==> src/rtl/alu_seq_ctrl.sv <==
// Multicycle control FSM: fetch (with memory wait states), decode, execute,
// writeback and branch sequencing for the integer subset, with sticky traps.
module alu_seq_ctrl #(
    parameter int MEM_WAIT = 0
) (
    input  logic       clk,
    input  logic       reset,
    input  logic [5:0] opcode,
    input  logic [5:0] funct,
    input  logic       zero,
    input  logic       overflow,
    output logic       mem_read,
    output logic       ir_write,
    output logic       pc_write,
    output logic       pc_src,
    output logic       alu_srca,
    output logic [2:0] alu_srcb,
    output logic [2:0] alu_op,
    output logic       reg_write,
    output logic       reg_dst,
    output logic       trap,
    output logic [1:0] trap_cause
);

    typedef enum logic [3:0] {
        S_START, S_FETCH, S_DECODE, S_EXEC_R, S_EXEC_I,
        S_BRANCH, S_WB_R, S_WB_I, S_TRAP
    } state_t;

    typedef enum logic [3:0] {
        K_ADD, K_SUB, K_AND, K_OR, K_ADDI, K_ANDI, K_ORI, K_BEQ, K_BNE, K_INV
    } kind_t;

    localparam logic [3:0] WAIT_LIM = 4'(MEM_WAIT);

    state_t      state_r;
    state_t      state_nxt_s;
    logic [3:0]  cnt_r;
    kind_t       kind_r;
    kind_t       kind_dec_s;
    logic [1:0]  cause_r;
    logic [1:0]  cause_nxt_s;
    logic        fetch_done_s;

    function automatic kind_t decode_kind(input logic [5:0] op, input logic [5:0] fn);
        kind_t k;
        case (op)
            6'h00: begin
                case (fn)
                    6'h20:   k = K_ADD;
                    6'h22:   k = K_SUB;
                    6'h24:   k = K_AND;
                    6'h25:   k = K_OR;
                    default: k = K_INV;
                endcase
            end
            6'h08:   k = K_ADDI;
            6'h0C:   k = K_ANDI;
            6'h0D:   k = K_ORI;
            6'h04:   k = K_BEQ;
            6'h05:   k = K_BNE;
            default: k = K_INV;
        endcase
        return k;
    endfunction

    assign kind_dec_s   = decode_kind(opcode, funct);
    assign fetch_done_s = (cnt_r == WAIT_LIM);

    // State, wait counter, latched instruction class and trap cause
    always_ff @(posedge clk) begin
        if (reset) begin
            state_r <= S_START;
            cnt_r   <= 4'd0;
            kind_r  <= K_INV;
            cause_r <= 2'b00;
        end else begin
            state_r <= state_nxt_s;
            cause_r <= cause_nxt_s;
            // Counter only advances while a fetch keeps waiting, so it restarts at 0 on every entry
            if (state_r == S_FETCH && !fetch_done_s) begin
                cnt_r <= cnt_r + 4'd1;
            end else begin
                cnt_r <= 4'd0;
            end
            if (state_r == S_DECODE) begin
                kind_r <= kind_dec_s;
            end else begin
                kind_r <= kind_r;
            end
        end
    end

    // Next-state and trap-cause selection
    always_comb begin
        state_nxt_s = state_r;
        cause_nxt_s = cause_r;
        case (state_r)
            S_START:  state_nxt_s = S_FETCH;
            S_FETCH: begin
                if (fetch_done_s) begin
                    state_nxt_s = S_DECODE;
                end else begin
                    state_nxt_s = S_FETCH;
                end
            end
            S_DECODE: begin
                case (kind_dec_s)
                    K_ADD, K_SUB, K_AND, K_OR: state_nxt_s = S_EXEC_R;
                    K_ADDI, K_ANDI, K_ORI:     state_nxt_s = S_EXEC_I;
                    K_BEQ, K_BNE:              state_nxt_s = S_BRANCH;
                    default: begin
                        state_nxt_s = S_TRAP;
                        cause_nxt_s = 2'b01;
                    end
                endcase
            end
            S_EXEC_R: begin
                if ((kind_r == K_ADD || kind_r == K_SUB) && overflow) begin
                    state_nxt_s = S_TRAP;
                    cause_nxt_s = 2'b10;
                end else begin
                    state_nxt_s = S_WB_R;
                end
            end
            S_EXEC_I: begin
                if (kind_r == K_ADDI && overflow) begin
                    state_nxt_s = S_TRAP;
                    cause_nxt_s = 2'b10;
                end else begin
                    state_nxt_s = S_WB_I;
                end
            end
            S_BRANCH: state_nxt_s = S_FETCH;
            S_WB_R:   state_nxt_s = S_FETCH;
            S_WB_I:   state_nxt_s = S_FETCH;
            S_TRAP:   state_nxt_s = S_TRAP;
            default:  state_nxt_s = S_START;
        endcase
    end

    // Moore output decode; only BRANCH pc_write looks at the live zero flag
    always_comb begin
        mem_read   = 1'b0;
        ir_write   = 1'b0;
        pc_write   = 1'b0;
        pc_src     = 1'b0;
        alu_srca   = 1'b0;
        alu_srcb   = 3'd0;
        alu_op     = 3'b000;
        reg_write  = 1'b0;
        reg_dst    = 1'b0;
        trap       = 1'b0;
        trap_cause = 2'b00;
        case (state_r)
            S_FETCH: begin
                mem_read = 1'b1;
                if (fetch_done_s) begin
                    ir_write = 1'b1;
                    pc_write = 1'b1;
                    alu_srcb = 3'd1;
                    alu_op   = 3'b001;
                end else begin
                    ir_write = 1'b0;
                end
            end
            S_DECODE: begin
                alu_srcb = 3'd3;
                alu_op   = 3'b001;
            end
            S_EXEC_R: begin
                alu_srca = 1'b1;
                case (kind_r)
                    K_SUB:   alu_op = 3'b010;
                    K_AND:   alu_op = 3'b011;
                    K_OR:    alu_op = 3'b100;
                    default: alu_op = 3'b001;
                endcase
            end
            S_EXEC_I: begin
                alu_srca = 1'b1;
                case (kind_r)
                    K_ANDI: begin
                        alu_srcb = 3'd4;
                        alu_op   = 3'b011;
                    end
                    K_ORI: begin
                        alu_srcb = 3'd4;
                        alu_op   = 3'b100;
                    end
                    default: begin
                        alu_srcb = 3'd2;
                        alu_op   = 3'b001;
                    end
                endcase
            end
            S_BRANCH: begin
                alu_srca = 1'b1;
                alu_op   = 3'b010;
                pc_src   = 1'b1;
                pc_write = (kind_r == K_BNE) ? ~zero : zero;
            end
            S_WB_R: begin
                reg_write = 1'b1;
                reg_dst   = 1'b1;
            end
            S_WB_I:  reg_write = 1'b1;
            S_TRAP: begin
                trap       = 1'b1;
                trap_cause = cause_r;
            end
            default: trap = 1'b0;
        endcase
    end

endmodule

==> config.mk <==
export PLATFORM = ihp-sg13g2
export DESIGN_NAME = alu_seq_ctrl
export DESIGN_NICKNAME = d
export VERILOG_FILES = /design/src/rtl/alu_seq_ctrl.sv
export SDC_FILE = /design/constraint.sdc
export NUM_CORES = 1
export LEC_CHECK = 0
export BUFFER_PORTS_ARGS = -buffer_cell sg13g2_buf_4
export CORE_MARGIN = 20
export CORE_UTILIZATION = 35
export DETAILED_ROUTE_END_ITERATION = 6
export PLACE_DENSITY = 0.65
export SYNTH_ARGS = -nofsm -noshare
export SYNTH_HDL_FRONTEND = slang
export SYNTH_SLANG_ARGS = --single-unit
export TNS_END_PERCENT = 30
==> constraint.sdc <==
create_clock -name clk -period 2.7 [get_ports clk]
set_clock_uncertainty 0.15 [all_clocks]
set_input_delay 0.54 -clock clk [delete_from_list [all_inputs] [get_ports clk]]
set_output_delay 0.54 -clock clk [all_outputs]
set_load 0.02 [all_outputs]
# Word-level counts from Yosys, hierarchy flattened
# Cells that the tools add are included.
# word_totals
word_cells	91
register_bits	14
output_inout_bits	16
# classes
muxes	28
n_eq_ne	35
addsub	1
bitwise	2
n_reduce_logical	21
# op_table
operator	n
4-bit one-hot mux with 6 select lines	2
4-bit by 3-bit == test with 1-bit output (second input constant)	11
4-bit by 2-bit == test with 1-bit output (second input constant)	6
6-bit == test (second input constant)	4
6-bit by 4-bit == test with 1-bit output (second input constant)	3
3-bit one-hot mux with 3 select lines	2
4-bit zero test	4
4-bit one-hot mux with 4 select lines	1
3-bit one-hot mux with 5 select lines	1
4-bit by 1-bit == test with 1-bit output (second input constant)	3
4-bit == test (second input constant)	3
6-bit by 3-bit == test with 1-bit output (second input constant)	2
4-bit one-hot mux with 3 select lines	1
1-bit 2-to-1 mux	10
2-bit 2-to-1 mux	5
9-bit OR reduction	1
4-bit 2-to-1 mux	2
2-bit OR reduction	4
4-bit OR reduction	2
6-bit zero test	1
2-bit inequality test (second input constant)	3
2-bit one-hot mux with 3 select lines	1
3-bit one-hot mux with 2 select lines	1
3-bit OR reduction	2
other kinds (9)	12

# Logic depth before layout (Yosys ltp)
# Gate-level depths: netlist of run 1.
# logic_depth
depth_word	7
ltp_mapped	7
mapped_depth_nobuf	6

# Worst setup path after synthesis of run 1
# OpenSTA, ideal clock, no wires.
# synth_path
path_kind	reg2out
startpoint	register state_r[3]
endpoint	output port alu_op[0]
setup_slack_ns	1.021
arrival_time_ns	0.989
stages_incl_launch_ff	7
path_cell_list	dfrbpq_1 or2_1 buf_2 nor2_1 nand2_1 nand2_1 a21o_1
# synth_between
elab_chain_cells	2
# synth_lines
item	line	text
from (decl)	36	state_t state_r;
from (signal assigned)	78	state_r <= state_nxt_s;
4-bit by 3-bit == test with 1-bit output (tied with other cells)	155	case (state_r)
3-bit one-hot mux with 5 select lines (*)	155	
to (decl)	18	output logic [2:0] alu_op,
# Every way passes the cells marked *; elsewhere a longest branch is shown, timed or not.

# Worst setup path after layout of run 1
# Same ends and word-level chain as after synthesis.

==> results.py, run 1 <==
metrics = {
    "clocking": {
        "cts_tree": "done",
        "cts_inserted_buffers": 3,
        "clock-sinks": 14,
        "postCtsSetupBuffers": 0,
        "cts_buffer_depth": 2,
        "postCtsHoldBufs": 0,
        "htreeDepth": 1,
        "clock_latency_ns": 0.17,
        "clk_pin_slew_ns": 0.05,
        "ctsRootBufferMaster": "buf_4",
        "cts_resized": 0,
    },
    "finish": {
        "final_layout_size_suffix_gt1_frac": 0.196,
        "nets": 202,
        "diodes": 0,
        "final_area_mm2": 0.00241,
        "fillers": 292,
        "post-route-util": 0.493,
        "areaGrowthSynthToFinish_pct": 31.5,
    },
    "timing": {
        "clock.fmax_mhz": 542,
        "hold_violations": 0,
        "worst_pin_slew_ns": 0.274,
        "worst_slack_ns": 0.854,
        "fin_tns_setup_ns": 0,
        "relSlewSlack": 0.891,
        "post-route-period-util": 0.684,
        "drv_fanout": 0,
        "period_needed_ns": 1.85,
        "finalSetupViolCount": 0,
        "rsz0062_at_grt": "false",
        "finalMaxSlewViolations": 0,
    },
    "setup_path": {
        "rrSetupSlack_ns": 1.45,
        "critPathRequiredTime_ns": 2.01,
        "worstPathMaxFanout": 8,
        "critPathLaunchType": "register",
        "r2r_cells": 5,
        "cpPeakStageDelay_ns": 0.22,
        "end_kind": "output pin",
        "slowest_stage": "dfrbpq_1",
        "path_cells": "or2_1 -> nor2_1 -> nand2_1 -> nand2_1 -> a21o_1 -> buf_4",
        "r2r-end": "state_r[1]",
        "r2r-start": "state_r[3]",
        "worstPathArrival_ns": 1.16,
        "criticalPathCategory": "register to output pin",
        "path_common_cell": "nand2_1",
    },
    "power_and_ir_drop": {
        "ir_drop_mv": 1.65,
        "p_per_area_mw_per_mm2": 295,
        "total_leakage_power_nw": 168,
    },
    "routing": {
        "firstDrtPassIters": 4,
        "drtIter0Drc": 75,
        "vias": 1074,
        "drtAntennaViolNets": 0,
        "viasPerCell": 5.84,
        "routed_wirelength_um": 4050,
        "drcViolationCount": 0,
        "wl_per_cell_um": 22.0,
    },
    "job": {
        "maxCapViolCount": 0,
    },
    "worst_hold_path": {
        "whs_endpoint": "cause_r[1]",
        "hold_class": "register to register",
        "hold_start": "cause_r[1]",
        "holdPathStages": 2,
    },
    "yosys": {
        "synthTopCellsByCount": "nor2_1 (19), dfrbpq_1 (14), inv_1 (11), a21oi_1 (10)",
        "ys_types": 27,
        "yosysMostFrequentCell": "nor2_1",
        "postSynthAreaPerCell_um2": 13.3,
        "yosysTopAreaCellShare": 0.374,
        "synth.area.top_cells": "dfrbpq_1 (37%), nor2_1 (7.5%), a21oi_1 (4.9%)",
        "syn_area_mm2": 0.00184,
        "seq_area_frac_synth": 0.374,
        "netlist_instances": 138,
        "synth_flop_cell": "dfrbpq_1",
        "synth_seq_cells": 14,
        "yosysTopAreaCell": "dfrbpq_1",
        "yosys_warnings": 1,
    },
    "global_route": {
        "grt_pass1_vias": 1125,
        "grt_max_degree": 9,
        "grt_pass1_wl_um": 6550,
        "grt_use_total": 0.0459,
        "grt_antenna_before_repair": 0,
        "overflow": 0,
    },
    "placed_design": {
        "pre_cts_ws_ns": 1.02,
        "placed_area_mm2": 0.00237,
        "gp_congestion": 0.552,
        "io_buffers": 31,
        "dp.final_hpwl_um": 3390,
    },
    "floorplanning": {
        "core.rowCount": 18,
        "core_mm2": 0.00490,
        "die_h_um": 112,
        "start_util": 0.375,
        "tap_cells": 0,
        "ios": 32,
        "die_area_mm2": 0.0126,
        "die_w_um": 112,
    },
    "outcome": {
        "status": "finished, final reports clean",
    },
}
-- where the power goes --
| part | switching [W] | internal (W) |
|---|---|---|
| Clock | 0.0000402 | 0.0000410 |
| Sequential | 0.0000183 | 0.000313 |
| Combinational | 0.000167 | 0.000133 |
| Total | 0.000225 | 0.000487 |
-- through the flow --
step                instances  power [W]  hold slack (ns)
floorplan                 151   0.000506            0.118
global placement          181   0.000632            0.136
detailed placement        181   0.000634            0.135
CTS                       184   0.000720            0.149
global route              184   0.000753            0.168
finish                    184   0.000713            0.144
-- layer usage --
metal	share of wire	routed length (µm)	track usage
Metal2	0.51	2080	0.116
Metal3	0.45	1820	0.0730
Metal4	0.037	151	0.000387
Metal5	0	0	0
-- sequential cells by signal, summed over array words and instances (netlist names) --
name / count
cause_r: 2
state_r: 4
cnt_r: 4
kind_r: 4
-- critical path: cells and delay by family (launching register included) --
family | cells | cell delay, ns
compound gates | 1 | 0.09
buf+inv | 1 | 0.10
flops | 1 | 0.22
simple gates | 4 | 0.57
-- final cells by class --
type	instances	area [µm²]	share of cell area
clock buffers	3	43.5	0.0180
inverters	11	59.9	0.0248
multi-input cells	110	1070	0.442
flip-flops and latches	14	686	0.284
tie cells	14	102	0.0421
repair buffers	32	457	0.189
-- logic make-up (layout without fill, tap and decap cells) --
group,Yosys count,count (layout),share of synthesized area
other,1,14,0.00395
AOI/OAI and AO/OA,28,28,0.153
buffers and inverters,13,46,0.0415
muxes,2,2,0.0198
DFF,14,14,0.374
and+or+nand+nor,75,75,0.369
xor gates and xnor gates,5,5,0.0395
-- cells in the final DEF (no fill, tap or decap), types with 5 or more instances in the layout --
cell      count
nand2b_1      6
inv_1        11
nor2_1       19
nand3_1       5
nand2_1       9
nor4_1        6
and2_1        5
buf_4        34
or2_1         6
a21oi_1      10
tiehi        14
o21ai_1       9
nor3_1        5
dfrbpq_1     14
-- worst max path at each step --
stage                     from          to  slack [ns]  cells past startpoint
floorplan           state_r[3]   alu_op[0]        1.02                      6
global placement      funct[2]  state_r[3]        1.04                      6
detailed placement    funct[2]  state_r[3]        1.02                      6
CTS                 state_r[3]   alu_op[0]        0.86                      6
global route        state_r[3]   alu_op[0]        0.79                      6
finish              state_r[3]   alu_op[0]        0.85                      6
Note: power is estimated with default switching activity, not from simulation.
==> inputs of run 2 (changes only) <==
clock period = 1.8 ns   (was 2.7 ns; I/O delays follow)
==> run 2 against run 1 <==
  * Flip-flop and latch count is the same
  * Highest routed layer unchanged
  * Sequential share of layout area is 0.085 points lower
  * Global-route usage barely moved
  * Clock-buffer cell count is the same
  * Non-clock buffer count up 1
  * Worst setup slack lost 0.75 ns
==> results.py, run 2 (same netlist as run 1, synthesis figures left out) <==
metrics = {
    "timing": {
        "worst_pin_slew_ns": 0.210,
        "worst_slack_ns": 0.101,
        "finalSetupViolCount": 0,
        "hold_violations": 0,
        "clock.fmax_mhz": 589,
        "relSlewSlack": 0.916,
        "finalMaxSlewViolations": 0,
        "post-route-period-util": 0.944,
        "period_needed_ns": 1.70,
        "rsz0062_at_grt": "false",
        "fin_tns_setup_ns": 0,
        "drv_fanout": 0,
    },
    "power_and_ir_drop": {
        "p_total_w": 0.00107,
        "p_per_area_mw_per_mm2": 440,
        "total_leakage_power_nw": 162,
        "ir_drop_mv": 3.38,
    },
    "routing": {
        "wl_per_cell_um": 21.7,
        "firstDrtPassIters": 4,
        "drtIter0Drc": 95,
        "drcViolationCount": 0,
        "route.metal3.wl_um": 1780,
        "drtAntennaViolNets": 0,
        "viasPerCell": 5.65,
        "vias": 1045,
        "top_layer_used": "Metal4",
        "routed_wirelength_um": 4020,
        "wl_metal2_um": 2140,
        "wl_metal4_um": 91,
    },
    "finish": {
        "areaGrowthSynthToFinish_pct": 31.9,
        "nets": 203,
        "final_area_mm2": 0.00242,
        "fillers": 312,
        "diodes": 0,
        "mostFrequentLayoutCell": "buf_4",
        "finalNonFillerCells": 185,
        "reg_top3": "cnt_r x4, kind_r x4, state_r x4",
        "final_cell_mix": "buf_4 (34), nor2_1 (19), dfrbpq_1 (14), tiehi (14), inv_1 (11)",
        "final_layout_size_suffix_gt1_frac": 0.195,
    },
    "outcome": {
        "status": "finished, final reports clean",
    },
    "floorplanning": {
        "tap_cells": 0,
        "die_w_um": 112,
        "die_h_um": 112,
        "start_util": 0.375,
        "core_mm2": 0.00490,
        "core.rowCount": 18,
        "ios": 32,
        "die_area_mm2": 0.0126,
    },
    "clocking": {
        "cts_tree": "done",
        "clock_latency_ns": 0.18,
        "postCtsHoldBufs": 0,
        "cts_inserted_buffers": 3,
        "ctsRootBufferMaster": "buf_4",
        "postCtsSetupBuffers": 0,
        "clk_pin_slew_ns": 0.05,
        "cts_resized": 0,
        "htreeDepth": 1,
        "cts_buffer_depth": 2,
        "clock-sinks": 14,
    },
    "setup_path": {
        "rrSetupSlack_ns": 0.50,
        "crit_buf_inv": 1,
        "worstPathMaxFanout": 8,
        "criticalPathCategory": "register to output pin",
        "path_cells": "or2_1 -> nor2_1 -> nand2_1 -> nand2_1 -> a21o_1 -> buf_4",
        "critPathLaunchType": "register",
        "critPathTopFamily": "simple AND/OR/NAND/NOR gates",
        "path_common_cell": "nand2_1",
        "slowest_stage": "dfrbpq_1",
        "end_kind": "output pin",
        "critPathRequiredTime_ns": 1.29,
        "worstPathArrival_ns": 1.19,
        "cpPeakStageDelay_ns": 0.23,
    },
    "placed_design": {
        "dp.final_hpwl_um": 3340,
        "pre_cts_ws_ns": 0.297,
        "io_buffers": 31,
        "gp_congestion": 0.554,
        "dp.cells": 182,
        "placed_area_mm2": 0.00238,
    },
    "global_route": {
        "grt_max_degree": 9,
        "grt_pass1_wl_um": 6490,
        "grt_use_total": 0.0463,
        "overflow": 0,
        "grt_pass1_vias": 1086,
        "grt_antenna_before_repair": 0,
    },
    "worst_hold_path": {
        "hold_class": "register to register",
    },
    "job": {
        "maxCapViolCount": 0,
    },
}
## run 2: worst min-delay path, delay by kind of cell, from the launching register on
family	cells	cell delay (ns)
AOI/OAI and AO/OA	1	0.05
DFF	1	0.18
and+or+nand+nor	1	0.03
## run 2: per-stage QoR
step	util	hold slack [ns]
2_1_floorplan	-	0.118
3_3_place_gp	0.486	0.133
3_5_place_dp	0.486	0.147
4_1_cts	0.494	0.162
5_1_grt	0.494	0.183
6_report	0.494	0.154
## run 2: worst paths after layout
| path | start | to | cells past startpoint |
|---|---|---|---|
| setup / recovery | state_r[3] | alu_op[0] | 6 |
| hold / removal | cause_r[0] | cause_r[0] | 2 |
| setup reg to reg | state_r[3] | state_r[1] | 5 |
| hold reg to reg | cause_r[0] | cause_r[0] | 2 |
## run 2: layer usage
layer,global-route usage,vias up
Metal5,0,-
Metal4,0,0
Metal3,0.0692,20
Metal2,0.123,457
Metal1,-,568
## run 2: final cells by class
class                      instances  area, µm²  area share
multi-input combinational        110       1070       0.440
tie                               14        102      0.0419
clock buffer                       3       43.5      0.0180
timing repair buffer              33        464       0.192
inverter                          11       59.9      0.0247
sequential                        14        686       0.283
## run 2: power by group
part / internal [W] / switching (W)
combinational: 0.000200 / 0.000243
clock: 0.0000616 / 0.0000631
sequential: 0.000469 / 0.0000286
total: 0.000731 / 0.000335
==> inputs of run 3 (changes only) <==
--- a/config.mk
+++ b/config.mk
@@ -9,4 +9,5 @@
 export CORE_MARGIN = 20
 export CORE_UTILIZATION = 35
+export CTS_CLUSTER_DIAMETER = 100
 export DETAILED_ROUTE_END_ITERATION = 6
 export PLACE_DENSITY = 0.65
==> constraint.sdc (replaced) <==
create_clock -name clk -period 1.8 [get_ports clk]
set_clock_uncertainty 0.15 [all_clocks]
set_input_delay 0.09 -clock clk [delete_from_list [all_inputs] [get_ports clk]]
set_output_delay 0.09 -clock clk [all_outputs]
set_load 0.02 [all_outputs]
==> run 3 against run 2 <==
  * Routed wire length grew 3.4%
  * Utilization shrank 0.15 points
  * Via count grew 0.48%
  * Register-to-register slack gained 0.08 ns
  * Maximum frequency grew 21%
  * Hold slack lost 0.15 ns
  * Worst setup slack gained 0.30 ns
  * Sequential power is essentially flat
  * Critical path type unchanged
  * Largest cell class unchanged
==> results.py, run 3 (same netlist as run 1, synthesis figures left out) <==
metrics = {
    "floorplanning": {
        "ios": 32,
        "core_mm2": 0.00490,
        "die_w_um": 112,
        "core.rowCount": 18,
        "tap_cells": 0,
        "die_area_mm2": 0.0126,
        "die_h_um": 112,
        "start_util": 0.375,
    },
    "job": {
        "maxCapViolCount": 0,
    },
    "setup_path": {
        "rrSetupSlack_ns": 0.58,
        "worstPathMaxFanout": 8,
        "r2r-end": "kind_r[3]",
        "worstPathArrival_ns": 1.16,
        "r2r-start": "state_r[3]",
        "end_kind": "output pin",
        "critPathLaunchType": "register",
        "r2r_cells": 5,
        "criticalPathCategory": "register to output pin",
        "critPathRequiredTime_ns": 1.56,
    },
    "clocking": {
        "ctsRootBufferMaster": "buf_4",
        "cts_tree": "done",
        "cts_buffer_depth": 2,
        "postCtsSetupBuffers": 0,
        "clock_latency_ns": 0.18,
        "postCtsHoldBufs": 0,
        "clock-sinks": 14,
        "cts_resized": 0,
        "htreeDepth": 1,
        "clk_pin_slew_ns": 0.05,
        "cts_inserted_buffers": 3,
    },
    "timing": {
        "relSlewSlack": 0.897,
        "drv_fanout": 0,
        "rsz0062_at_grt": "false",
        "fin_tns_setup_ns": 0,
        "finalHoldWorstSlack_ns": 0.00268,
        "worst_slack_ns": 0.398,
        "clock.fmax_mhz": 713,
        "post-route-period-util": 0.779,
        "hold_violations": 0,
        "finalSetupViolCount": 0,
        "period_needed_ns": 1.40,
        "worst_pin_slew_ns": 0.259,
        "finalMaxSlewViolations": 0,
    },
    "routing": {
        "routed_wirelength_um": 4150,
        "drtAntennaViolNets": 0,
        "firstDrtPassIters": 4,
        "wl_per_cell_um": 22.6,
        "viasPerCell": 5.71,
        "vias": 1050,
        "drcViolationCount": 0,
        "drtIter0Drc": 38,
    },
    "worst_hold_path": {
        "hold_class": "input port to register",
        "hold_start": "reset",
        "whs_endpoint": "cnt_r[1]",
        "holdPathStages": 3,
    },
    "finish": {
        "reg_top3": "cnt_r x4, kind_r x4, state_r x4",
        "post-route-util": 0.493,
        "diodes": 0,
        "final_layout_size_suffix_gt1_frac": 0.196,
        "mostFrequentLayoutCell": "buf_4",
        "areaGrowthSynthToFinish_pct": 31.5,
        "final_cell_mix": "buf_4 (34), nor2_1 (19), dfrbpq_1 (14), tiehi (14), inv_1 (11)",
        "nets": 202,
    },
    "power_and_ir_drop": {
        "ir_drop_mv": 2.03,
        "total_leakage_power_nw": 169,
        "p_per_area_mw_per_mm2": 443,
    },
    "global_route": {
        "grt_pass1_vias": 1050,
        "grt_pass1_wl_um": 6620,
        "overflow": 0,
        "grt_use_total": 0.0469,
        "grt_max_degree": 9,
        "grt_antenna_before_repair": 0,
    },
    "placed_design": {
        "gp_congestion": 0.549,
        "pre_cts_ws_ns": 0.577,
        "dp.final_hpwl_um": 3540,
        "io_buffers": 31,
    },
    "outcome": {
        "status": "finished, final reports clean",
    },
}
run 3: critical path, cell delays in order, from the launching register on:
cell and delay (ns):
dfrbpq_1 0.22, or2_1 0.21, nor2_1 0.16, nand2_1 0.13
nand2_1 0.09, a21o_1 0.09, buf_4 0.10
run 3: worst max path at each step:
| stage | from | endpoint | slack, ns |
|---|---|---|---|
| 2_1_floorplan | state_r[3] | state_r[1] | 0.56 |
| 3_3_place_gp | funct[2] | state_r[3] | 0.58 |
| 3_5_place_dp | funct[2] | state_r[3] | 0.58 |
| 4_1_cts | state_r[3] | alu_op[0] | 0.39 |
| 5_1_grt | state_r[3] | alu_op[0] | 0.31 |
| 6_report | state_r[3] | alu_op[0] | 0.40 |
run 3: area by class of cell:
class	count	area, µm²
Multi-Input combinational cell	110	1070
Tie cell	14	102
Clock buffer	3	43.5
Fill cell	290	2480
Timing Repair Buffer	32	457
Inverter	11	59.9
Sequential cell	14	686
run 3: metrics by stage:
step | instance area, µm² | cells | power, W
floorplan | 1930 | 151 | 0.000759
global placement | 2370 | 181 | 0.000947
detailed placement | 2370 | 181 | 0.000951
CTS | 2410 | 184 | 0.00108
global route | 2410 | 184 | 0.00113
finish | 2410 | 184 | 0.00107
run 3: where the power goes:
part	internal, W	switching [W]
clock	0.0000617	0.0000664
sequential	0.000469	0.0000275
combinational	0.000200	0.000245
run 3: metal layers:
metal	wire, µm	GRT usage	vias to the layer above
Metal3	1820	0.0724	13
Metal1	-	-	565
Metal5	0	0	-
Metal2	2300	0.121	472
Metal4	37	0	0
